--- config.mk ---
export PLATFORM = asap7
export DESIGN_NAME = rw_manager_inst_store
export DESIGN_NICKNAME = d
export VERILOG_FILES = /design/src/rtl/rw_manager_inst_store.sv
export SDC_FILE = /design/constraint.sdc
export NUM_CORES = 2
export LEC_CHECK = 0
export BUFFER_PORTS_ARGS = -buffer_cell BUFx2_ASAP7_75t_R
export CORE_MARGIN = 1
export CORE_UTILIZATION = 30
export CORNER = WC
export DETAILED_ROUTE_END_ITERATION = 16
export GPL_TIMING_DRIVEN = 1
export PLACE_DENSITY = 0.54
export SYNTH_ARGS = -nofsm -noshare
export SYNTH_HDL_FRONTEND = slang
export SYNTH_SLANG_ARGS = --single-unit
--- constraint.sdc ---
# times in ps, capacitances in fF
create_clock -name clock -period 620 [get_ports clock]
set_clock_uncertainty 5 [all_clocks]
set_input_delay 31 -clock clock [delete_from_list [all_inputs] [get_ports clock]]
set_output_delay 31 -clock clock [all_outputs]
set_load 0.5 [all_outputs]
--- src/rtl/rw_manager_inst_store.sv ---
// Writable instruction store for the rw_manager: a simple dual-port RAM filled from a
// default-image ROM by a copy engine, then patched and fetched by the sequencer.
module rw_manager_inst_store #(
  parameter int DATA_WIDTH   = 20,
  parameter int ADDR_WIDTH   = 7,
  parameter int READ_LATENCY = 1,
  parameter int AUTO_INIT    = 1
) (
  input  logic                  clock,
  input  logic                  resetn,
  input  logic                  init_start,
  output logic                  init_busy,
  output logic                  init_done,
  output logic [ADDR_WIDTH-1:0] rom_addr,
  input  logic [DATA_WIDTH-1:0] rom_data,
  input  logic                  wr_en,
  input  logic [ADDR_WIDTH-1:0] wr_addr,
  input  logic [DATA_WIDTH-1:0] wr_data,
  output logic                  wr_err,
  input  logic                  rd_en,
  input  logic [ADDR_WIDTH-1:0] rdaddress,
  output logic [DATA_WIDTH-1:0] q,
  output logic                  q_valid
);

  localparam int DEPTH = 1 << ADDR_WIDTH;
  localparam logic [ADDR_WIDTH-1:0] LAST_ADDR = '1;

  typedef enum logic [1:0] {
    ST_IDLE  = 2'd0,
    ST_COPY  = 2'd1,
    ST_DRAIN = 2'd2
  } state_e;

  localparam state_e ST_RESET = (AUTO_INIT != 0) ? ST_COPY : ST_IDLE;

  state_e                  state_q, state_d;
  logic [ADDR_WIDTH-1:0]   rom_addr_q, rom_addr_d;
  logic [ADDR_WIDTH-1:0]   cp_addr_q, cp_addr_d;
  logic                    cp_valid_q, cp_valid_d;
  logic                    init_done_q, init_done_d;
  logic                    wr_err_q, wr_err_d;
  logic [DATA_WIDTH-1:0]   q_q;
  logic                    q_valid_q;

  logic                    copy_start, copy_step, copy_finish;
  logic                    seq_wr, rd_accept;

  logic                    ram_we;
  logic [ADDR_WIDTH-1:0]   ram_waddr;
  logic [DATA_WIDTH-1:0]   ram_wdata;
  logic [DATA_WIDTH-1:0]   mem [DEPTH];

  // NOTE: sequential state uses non-blocking assignments so every register samples
  // pre-edge values and the processes can be written in any order.
  always_ff @(posedge clock or negedge resetn) begin
    if (!resetn) state_q <= ST_RESET;
    else         state_q <= state_d;
  end

  // NOTE: every combinational output gets a default first, so no path leaves it
  // unassigned and no latch is inferred.
  always_comb begin
    state_d = state_q;
    case (state_q)
      ST_IDLE:  if (init_start) state_d = ST_COPY;
      ST_COPY:  if (rom_addr_q == LAST_ADDR) state_d = ST_DRAIN;
      ST_DRAIN: state_d = ST_IDLE;
      default:  state_d = ST_IDLE;
    endcase
  end

  // The sequencer only owns the RAM ports while the copy engine is idle.
  always_comb begin
    init_busy   = 1'b1;
    copy_start  = 1'b0;
    copy_step   = 1'b0;
    copy_finish = 1'b0;
    seq_wr      = 1'b0;
    rd_accept   = 1'b0;
    case (state_q)
      ST_IDLE: begin
        init_busy  = 1'b0;
        copy_start = init_start;
        seq_wr     = wr_en;
        rd_accept  = rd_en;
      end
      ST_COPY:  copy_step   = 1'b1;
      ST_DRAIN: copy_finish = 1'b1;
      default:  ;
    endcase
  end

  always_comb begin
    rom_addr_d = rom_addr_q;
    if (copy_start) begin
      rom_addr_d = '0;
    end else if (copy_step && (rom_addr_q != LAST_ADDR)) begin
      rom_addr_d = rom_addr_q + 1'b1;
    end

    // ROM data lags its address by one cycle, so the write address lags too.
    cp_addr_d  = rom_addr_q;
    cp_valid_d = copy_step;

    init_done_d = init_done_q;
    if (copy_start)       init_done_d = 1'b0;
    else if (copy_finish) init_done_d = 1'b1;

    wr_err_d = wr_en & init_busy;
  end

  always_ff @(posedge clock or negedge resetn) begin
    if (!resetn) begin
      rom_addr_q  <= '0;
      cp_addr_q   <= '0;
      cp_valid_q  <= 1'b0;
      init_done_q <= 1'b0;
      wr_err_q    <= 1'b0;
    end else begin
      rom_addr_q  <= rom_addr_d;
      cp_addr_q   <= cp_addr_d;
      cp_valid_q  <= cp_valid_d;
      init_done_q <= init_done_d;
      wr_err_q    <= wr_err_d;
    end
  end

  // cp_valid_q is only ever set in COPY/DRAIN and seq_wr only in IDLE, so the
  // two writers never collide.
  always_comb begin
    ram_we    = cp_valid_q | seq_wr;
    ram_waddr = cp_valid_q ? cp_addr_q : wr_addr;
    ram_wdata = cp_valid_q ? rom_data  : wr_data;
  end

  // NOTE: the RAM array has no reset; a reset port would prevent block-RAM inference,
  // and the copy engine provides the defined contents instead.
  always_ff @(posedge clock) begin
    if (ram_we) mem[ram_waddr] <= ram_wdata;
  end

  // Reads sample mem in a separate process from the write, which gives read-first
  // behaviour on a same-address collision. Any latency other than 2 builds the 1-cycle path.
  generate
    if (READ_LATENCY == 2) begin : g_rd_lat2
      logic [DATA_WIDTH-1:0] ram_dout_q;
      logic                  ram_dout_valid_q;

      always_ff @(posedge clock) begin
        if (rd_accept) ram_dout_q <= mem[rdaddress];
      end

      always_ff @(posedge clock or negedge resetn) begin
        if (!resetn) begin
          ram_dout_valid_q <= 1'b0;
          q_valid_q        <= 1'b0;
          q_q              <= '0;
        end else begin
          ram_dout_valid_q <= rd_accept;
          q_valid_q        <= ram_dout_valid_q;
          if (ram_dout_valid_q) q_q <= ram_dout_q;
        end
      end
    end else begin : g_rd_lat1
      always_ff @(posedge clock or negedge resetn) begin
        if (!resetn) begin
          q_valid_q <= 1'b0;
          q_q       <= '0;
        end else begin
          q_valid_q <= rd_accept;
          if (rd_accept) q_q <= mem[rdaddress];
        end
      end
    end
  endgenerate

  assign rom_addr  = rom_addr_q;
  assign init_done = init_done_q;
  assign wr_err    = wr_err_q;
  assign q         = q_q;
  assign q_valid   = q_valid_q;

endmodule

== Word-level counts from Yosys, hierarchy flattened ==
Memories as Yosys holds them, arrays and structs flattened. A register that Yosys moved wholly into a read port is not among the register bits.
Index checks and enable logic that the tools add are counted.

* Output and inout port bits: 31
* Logic and storage cells: 40
* Input port bits: 59
* Register bits: 20
* Memories kept: 1
* RAM bits: 2560

* Reduce and logical (&&, ||, !) cells: 6
* Add/sub/neg operators: 1
* Muxes and demuxes: 17
* Equality and inequality tests: 6
* Bitwise logic cells: 2

{| class="wikitable"
|+ Memory list
! memory !! depth !! bits a word !! rd ports !! clocked after Yosys merged registers in !! write ports !! RTL line !! source
|-
| mem || 128 || 20 || 1 || 1 || 1 || 52 || <nowiki>logic [DATA_WIDTH-1:0] mem [DEPTH];</nowiki>
|}

{| class="wikitable"
|+ Operators by type and width
! operator !! count
|-
| 2-to-1 mux 7 bit || 3
|-
| 2-to-1 mux 20 bit || 1
|-
| 2-to-1 mux 1 bit || 10
|-
| adder 7 x 1 -> 7 bit (second input constant) || 1
|-
| equality test 7 bit (second input constant) || 1
|-
| inequality test 7 bit (second input constant) || 1
|-
| 2-to-1 mux 2 bit || 2
|-
| inequality test 2 bit (second input constant) || 2
|-
| one-hot mux 2 bit (2 select lines) || 1
|-
| nonzero test 2 bit || 2
|-
| equality test 2 x 1 -> 1 bit (second input constant) || 1
|-
| equality test 2 bit (second input constant) || 1
|-
| zero test 2 bit || 1
|-
| AND reduction 2 bit || 1
|-
| AND 1 bit || 1
|-
| logical AND 1 bit || 1
|-
| zero test 1 bit || 1
|-
| bitwise OR 1 bit || 1
|}

== Longest topological paths before layout ==
* Word-level depth: 5
* Depth in mapped cells: 12

== Least setup slack after synthesis ==
No wires, ideal clock.

* Path kind: reg2reg
* From: register state_q[1]
* To: memory mem[96][19]
* Cell stages (with the launch flop): 10
* Required time: 586.6 ps
* Arrival time: 529.9 ps
* Library setup time: 28.4 ps
* Period minus slack after synthesis: 563.3 ps
* Slack: 56.7 ps
* Buffers on the path: 3
* Cells stage by stage: DFFASRHQNx1 > AND2x2 > AND4x1 > AO21x1 > BUFx3 > AND2x2 > BUFx3 > NAND2x1 > BUFx2 > OA21x2

* Longest elaborated chain between the ends: 5

{| class="wikitable"
|+ Ends and longest elaborated chain
! item !! RTL line !! source
|-
| from (decl) || 37 || <nowiki>state_e state_q, state_d;</nowiki>
|-
| from (signal assigned) || 58 || <nowiki>else state_q <= state_d;</nowiki>
|-
| zero test 2 bit || 81 || <nowiki>case (state_q)</nowiki>
|-
| 2-to-1 mux 1 bit || 81 ||
|-
| bitwise OR 1 bit || 132 || <nowiki>ram_we = cp_valid_q | seq_wr;</nowiki>
|-
| 2-to-1 mux 1 bit || 140 || <nowiki>if (ram_we) mem[ram_waddr] <= ram_wdata;</nowiki>
|-
| 2-to-1 mux 1 bit (implied by the code) || 140 ||
|-
| to (decl) || 52 ||
|}

No other way between the ends.

== Worst setup path in the final report ==
* From: register cp_valid_q
* To: memory mem[21][17]

* Longest elaborated chain between the ends: 3
* Elaborated cells between the ends (all ways): 5
* Classes of those cells: 4 x mux; 1 x bitwise

{| class="wikitable"
|+ Ends and longest elaborated chain
! item !! RTL line !! source
|-
| from (decl) || 40 || <nowiki>logic cp_valid_q, cp_valid_d;</nowiki>
|-
| from (signal assigned) || 123 || <nowiki>cp_valid_q <= cp_valid_d;</nowiki>
|-
| bitwise OR 1 bit || 132 ||
|-
| 2-to-1 mux 1 bit || 140 ||
|-
| 2-to-1 mux 1 bit (implied by the code) || 140 ||
|}

Parallel ways exist; a longest one is shown, timed or not.

==> key figures <==
Place
  – Area post-placement: approximately 1800 um^2
  – DP HPWL: roughly 37000 um
  – Gpl congestion: a little under 0.6
  – Placement Setup Slack: -24.2 ps
  – I/O Buffers: 89

Die
  – Die width: between 70 and 80 um
  – Die Y: about 79 um
  – Starting density of the core: 0.300
  – Top Ports: 90
  – Core area: approximately 5900 um^2
  – Cell row count: ~290
  – Die ar.: approximately 6200 um^2

STA
  – Fmax: 1620 MHz
  – Period minus WS final: 616 ps
  – Unrepaired setup endpoints after global routing: true
  – Hold Worst Slack: 28.0 ps
  – # setup viols final: 0
  – Final Worst Setup Slack: about 4.1 ps
  – Tightest Pin Transition: about 280 ps
  – Max_slew headroom: 0.139
  – Final Cycle Share: 0.993
  – Final Max Slew Viols: 0
  – Final hold violations: 0

Power
  – Power consumption: 8.63 mW
  – Int Power: around 6.6 mW
  – Peak supply drop: ~2.8 mV
  – Leakage power: 26000 nW
  – Switch share: 0.227
  – Switching pwr: ~2.0 mW
  – PwrDens: between 4000 and 5000 nW/um^2
  – Clock power frac: 0.447
  – Sequential Power Share: 0.458
  – Combinational Power Share: 0.095

Hold path
  – Hold WC Path Type: input pin to flop
  – Hold path depth: 5

Yosys
  – Post-synthesis cell area: about 1800 um^2
  – Syn avg cell area: ~0.13 um^2
  – Post-synthesis async set-or-reset flop share: 0.0154
  – Synthesized instance count: between 10000 and 15000
  – Distinct cell type count after synthesis: 39
  – Synth Register Bits: between 2000 and 3000
  – Main synth FF type: DFFHQNx1
  – Sequential area share after synthesis: 0.428
  – Yosys warnings: 1

Layout
  – Area delta synth->final: 8.97%
  – Most common cell after layout, fill and taps aside: NAND2x1
  – Multi-input gate area: between 800 and 900 um^2
  – Antenna diodes: 0
  – Share of cells above drive strength 1: 0.423
  – # fillers: approximately 27000
  – Fin util: 0.327
  – Seq. cell area: roughly 760 um^2
  – Final instance area: 1940 um^2
  – # nets final: roughly 14000
  – Most frequent cells in the layout: NAND2x1, OA21x2, DFFHQNx1

Detailed routing
  – Via count: ~130k
  – 1st-iter DRT viols: approximately 2700
  – Total Wirelength: around 54000 um
  – WL/cell: between 3 and 4 um
  – Wire length on M2: 22700 um
  – Vias per Instance: ~8.6
  – Post-route ant nets: 0
  – WL M3: between 20000 and 30000 um
  – DRC Markers: 0
  – Initial DRT Pass Iterations: 4
  – M4 WL: around 4600 um

Flow run
  – Max_cap viols: 0

CTS
  – Root Driver: BUFx16f
  – H-tree Lvls: 4
  – Clk Latency, worst-skew pair: ~180 ps
  – Number of clock sinks: 2600
  – CTS buffer count: 157
  – CTS max path bufs: 4
  – CTS clk-pin slew, worst paths: around 22 ps
  – CTS tree: built

Critical path
  – WP data required: 765 ps
  – CP arrival: between 700 and 800 ps
  – Setup crit start kind: flop
  – Worst R2R Setup Slack: between 4 and 5 ps
  – CP endpoint kind: flop
  – Worst r2r path cells: 9
  – WS Path Type: flop to flop
  – Largest fanout on the critical path: 25

Outcome
  – Status: complete, no violations

Global routing
  – Overflow after GRT: 0
  – Global-route usage over all layers: 0.0989
  – Vias in the first global route: 106360
  – First-pass GRT wire length: 74200 um
  – Largest net degree at the start of global routing: between 40 and 50
-- sequential cells by signal, indices dropped and copies added, names as in the netlist --
name	flops
state_q	2
wr_err	1
q	20
q_valid	1
mem	2560
cp_valid_q	1
rom_addr	7
init_done	1
cp_addr_q	7
-- kinds of logic after synthesis --
family,Yosys count,share of synthesized area
AO/OA/AOI/OAI,5206,0.309
AND/OR/NAND/NOR,3665,0.182
flip-flops,2600,0.428
buffers and inverters,2303,0.0806
other,1,0.0000246
-- per-stage QoR --
stage	std cells	setup TNS (ps)
final	15086	0
after global routing	15086	-60.2
after CTS	15081	0
after detailed placement	14683	-664
after global placement	14683	-545
after floorplan	13814	0
-- timing repair --
| action | 4_1_cts | 5_1_grt |
|---|---|---|
| gates cloned | 0 | 0 |
| endpoints found under the setup margin | 105 | 564 |
| gates resized for setup | 5 | 32 |
| pin swaps | 1 | 11 |
| endpoints found under the hold margin | 688 | 0 |
| setup buffers | 0 | 5 |
| hold buffers | 114 | 0 |
-- cell usage after synthesis (2+ instances only) --
library cell	number	share of area
OA21x2	2690	0.15
NAND2x1	2774	0.14
OAI22x1	8	0.00066
INVx1	903	0.022
AO32x1	39	0.0026
OA221x2	21	0.0028
OA22x2	2	0.00016
DFFASRHQNx1	40	0.0085
NOR2x1	59	0.0029
AO21x1	1117	0.055
AO211x2	6	0.00079
AO33x2	16	0.0013
AND4x1	25	0.0014
BUFx2	1304	0.053
AO222x2	9	0.00088
AND3x1	37	0.0018
BUFx3	89	0.0044
BUFx12f	2	0.00029
AO221x1	57	0.0047
OR4x1	202	0.012
OR2x2	235	0.012
OAI21x1	86	0.0056
OA33x2	33	0.0027
OA211x2	964	0.063
AND2x2	271	0.013
DFFHQNx1	2560	0.42
OR3x1	52	0.0026
AOI21x1	18	0.0012
AOI211x1	130	0.013
NAND2x2	8	0.00066
AO31x2	5	0.00066
BUFx4f	3	0.00020
AO22x1	4	0.00029
-- metal layers --
metal	share of wire	vias to the layer above	global-route usage
M1	-	46757	-
M2	0.42	75894	0.249
M3	0.48	6584	0.199
M4	0.085	521	0.0193
M5	0.018	8	0.0123
M6	0.00019	2	0
M7	0	-	0
-- final timing paths --
path / startpoint / to
setup / recovery: cp_valid_q$_DFF_PN0_ / mem[21][17]$_DFFE_PP_
hold / removal: wr_data[6] / mem[2][6]$_DFFE_PP_
setup reg to reg: cp_valid_q$_DFF_PN0_ / mem[21][17]$_DFFE_PP_
hold reg to reg: mem[17][1]$_DFFE_PP_ / mem[17][1]$_DFFE_PP_
max in group asynchronous: resetn / q[7]$_DFFE_PN0P_
min in group asynchronous: resetn / state_q[0]$_DFFE_PN1P_
-- power by group through the flow --
stage	Sequential, mW	Combinational, mW	Clock [mW]
detailed placement	4.07	0.802	0
CTS	3.95	0.815	3.88
global placement	4.07	0.803	0
floorplan	4.07	0.600	0
finish	3.95	0.819	3.86
global route	3.95	0.849	4.00
-- area by class of cell --
class / count / area share
multi-input combinational: 8871 / 0.452
sequential: 2600 / 0.393
timing repair buffer: 1387 / 0.0738
clock buffer: 257 / 0.0432
inverter: 904 / 0.0205
tap: 1000 / 0.0150
clock inverter: 27 / 0.00231
tie: 40 / 0.000902
-- critical path: stages (launching register included) --
cell	delay, ps
DFFASRHQNx1	92
BUFx6f	43
BUFx2	42
INVx2	24
AND2x2	34
AO32x1	69
AND2x2	78
BUFx2	108
AO21x1	53
OA21x2	32
Power figures use the tool's default switching activity.
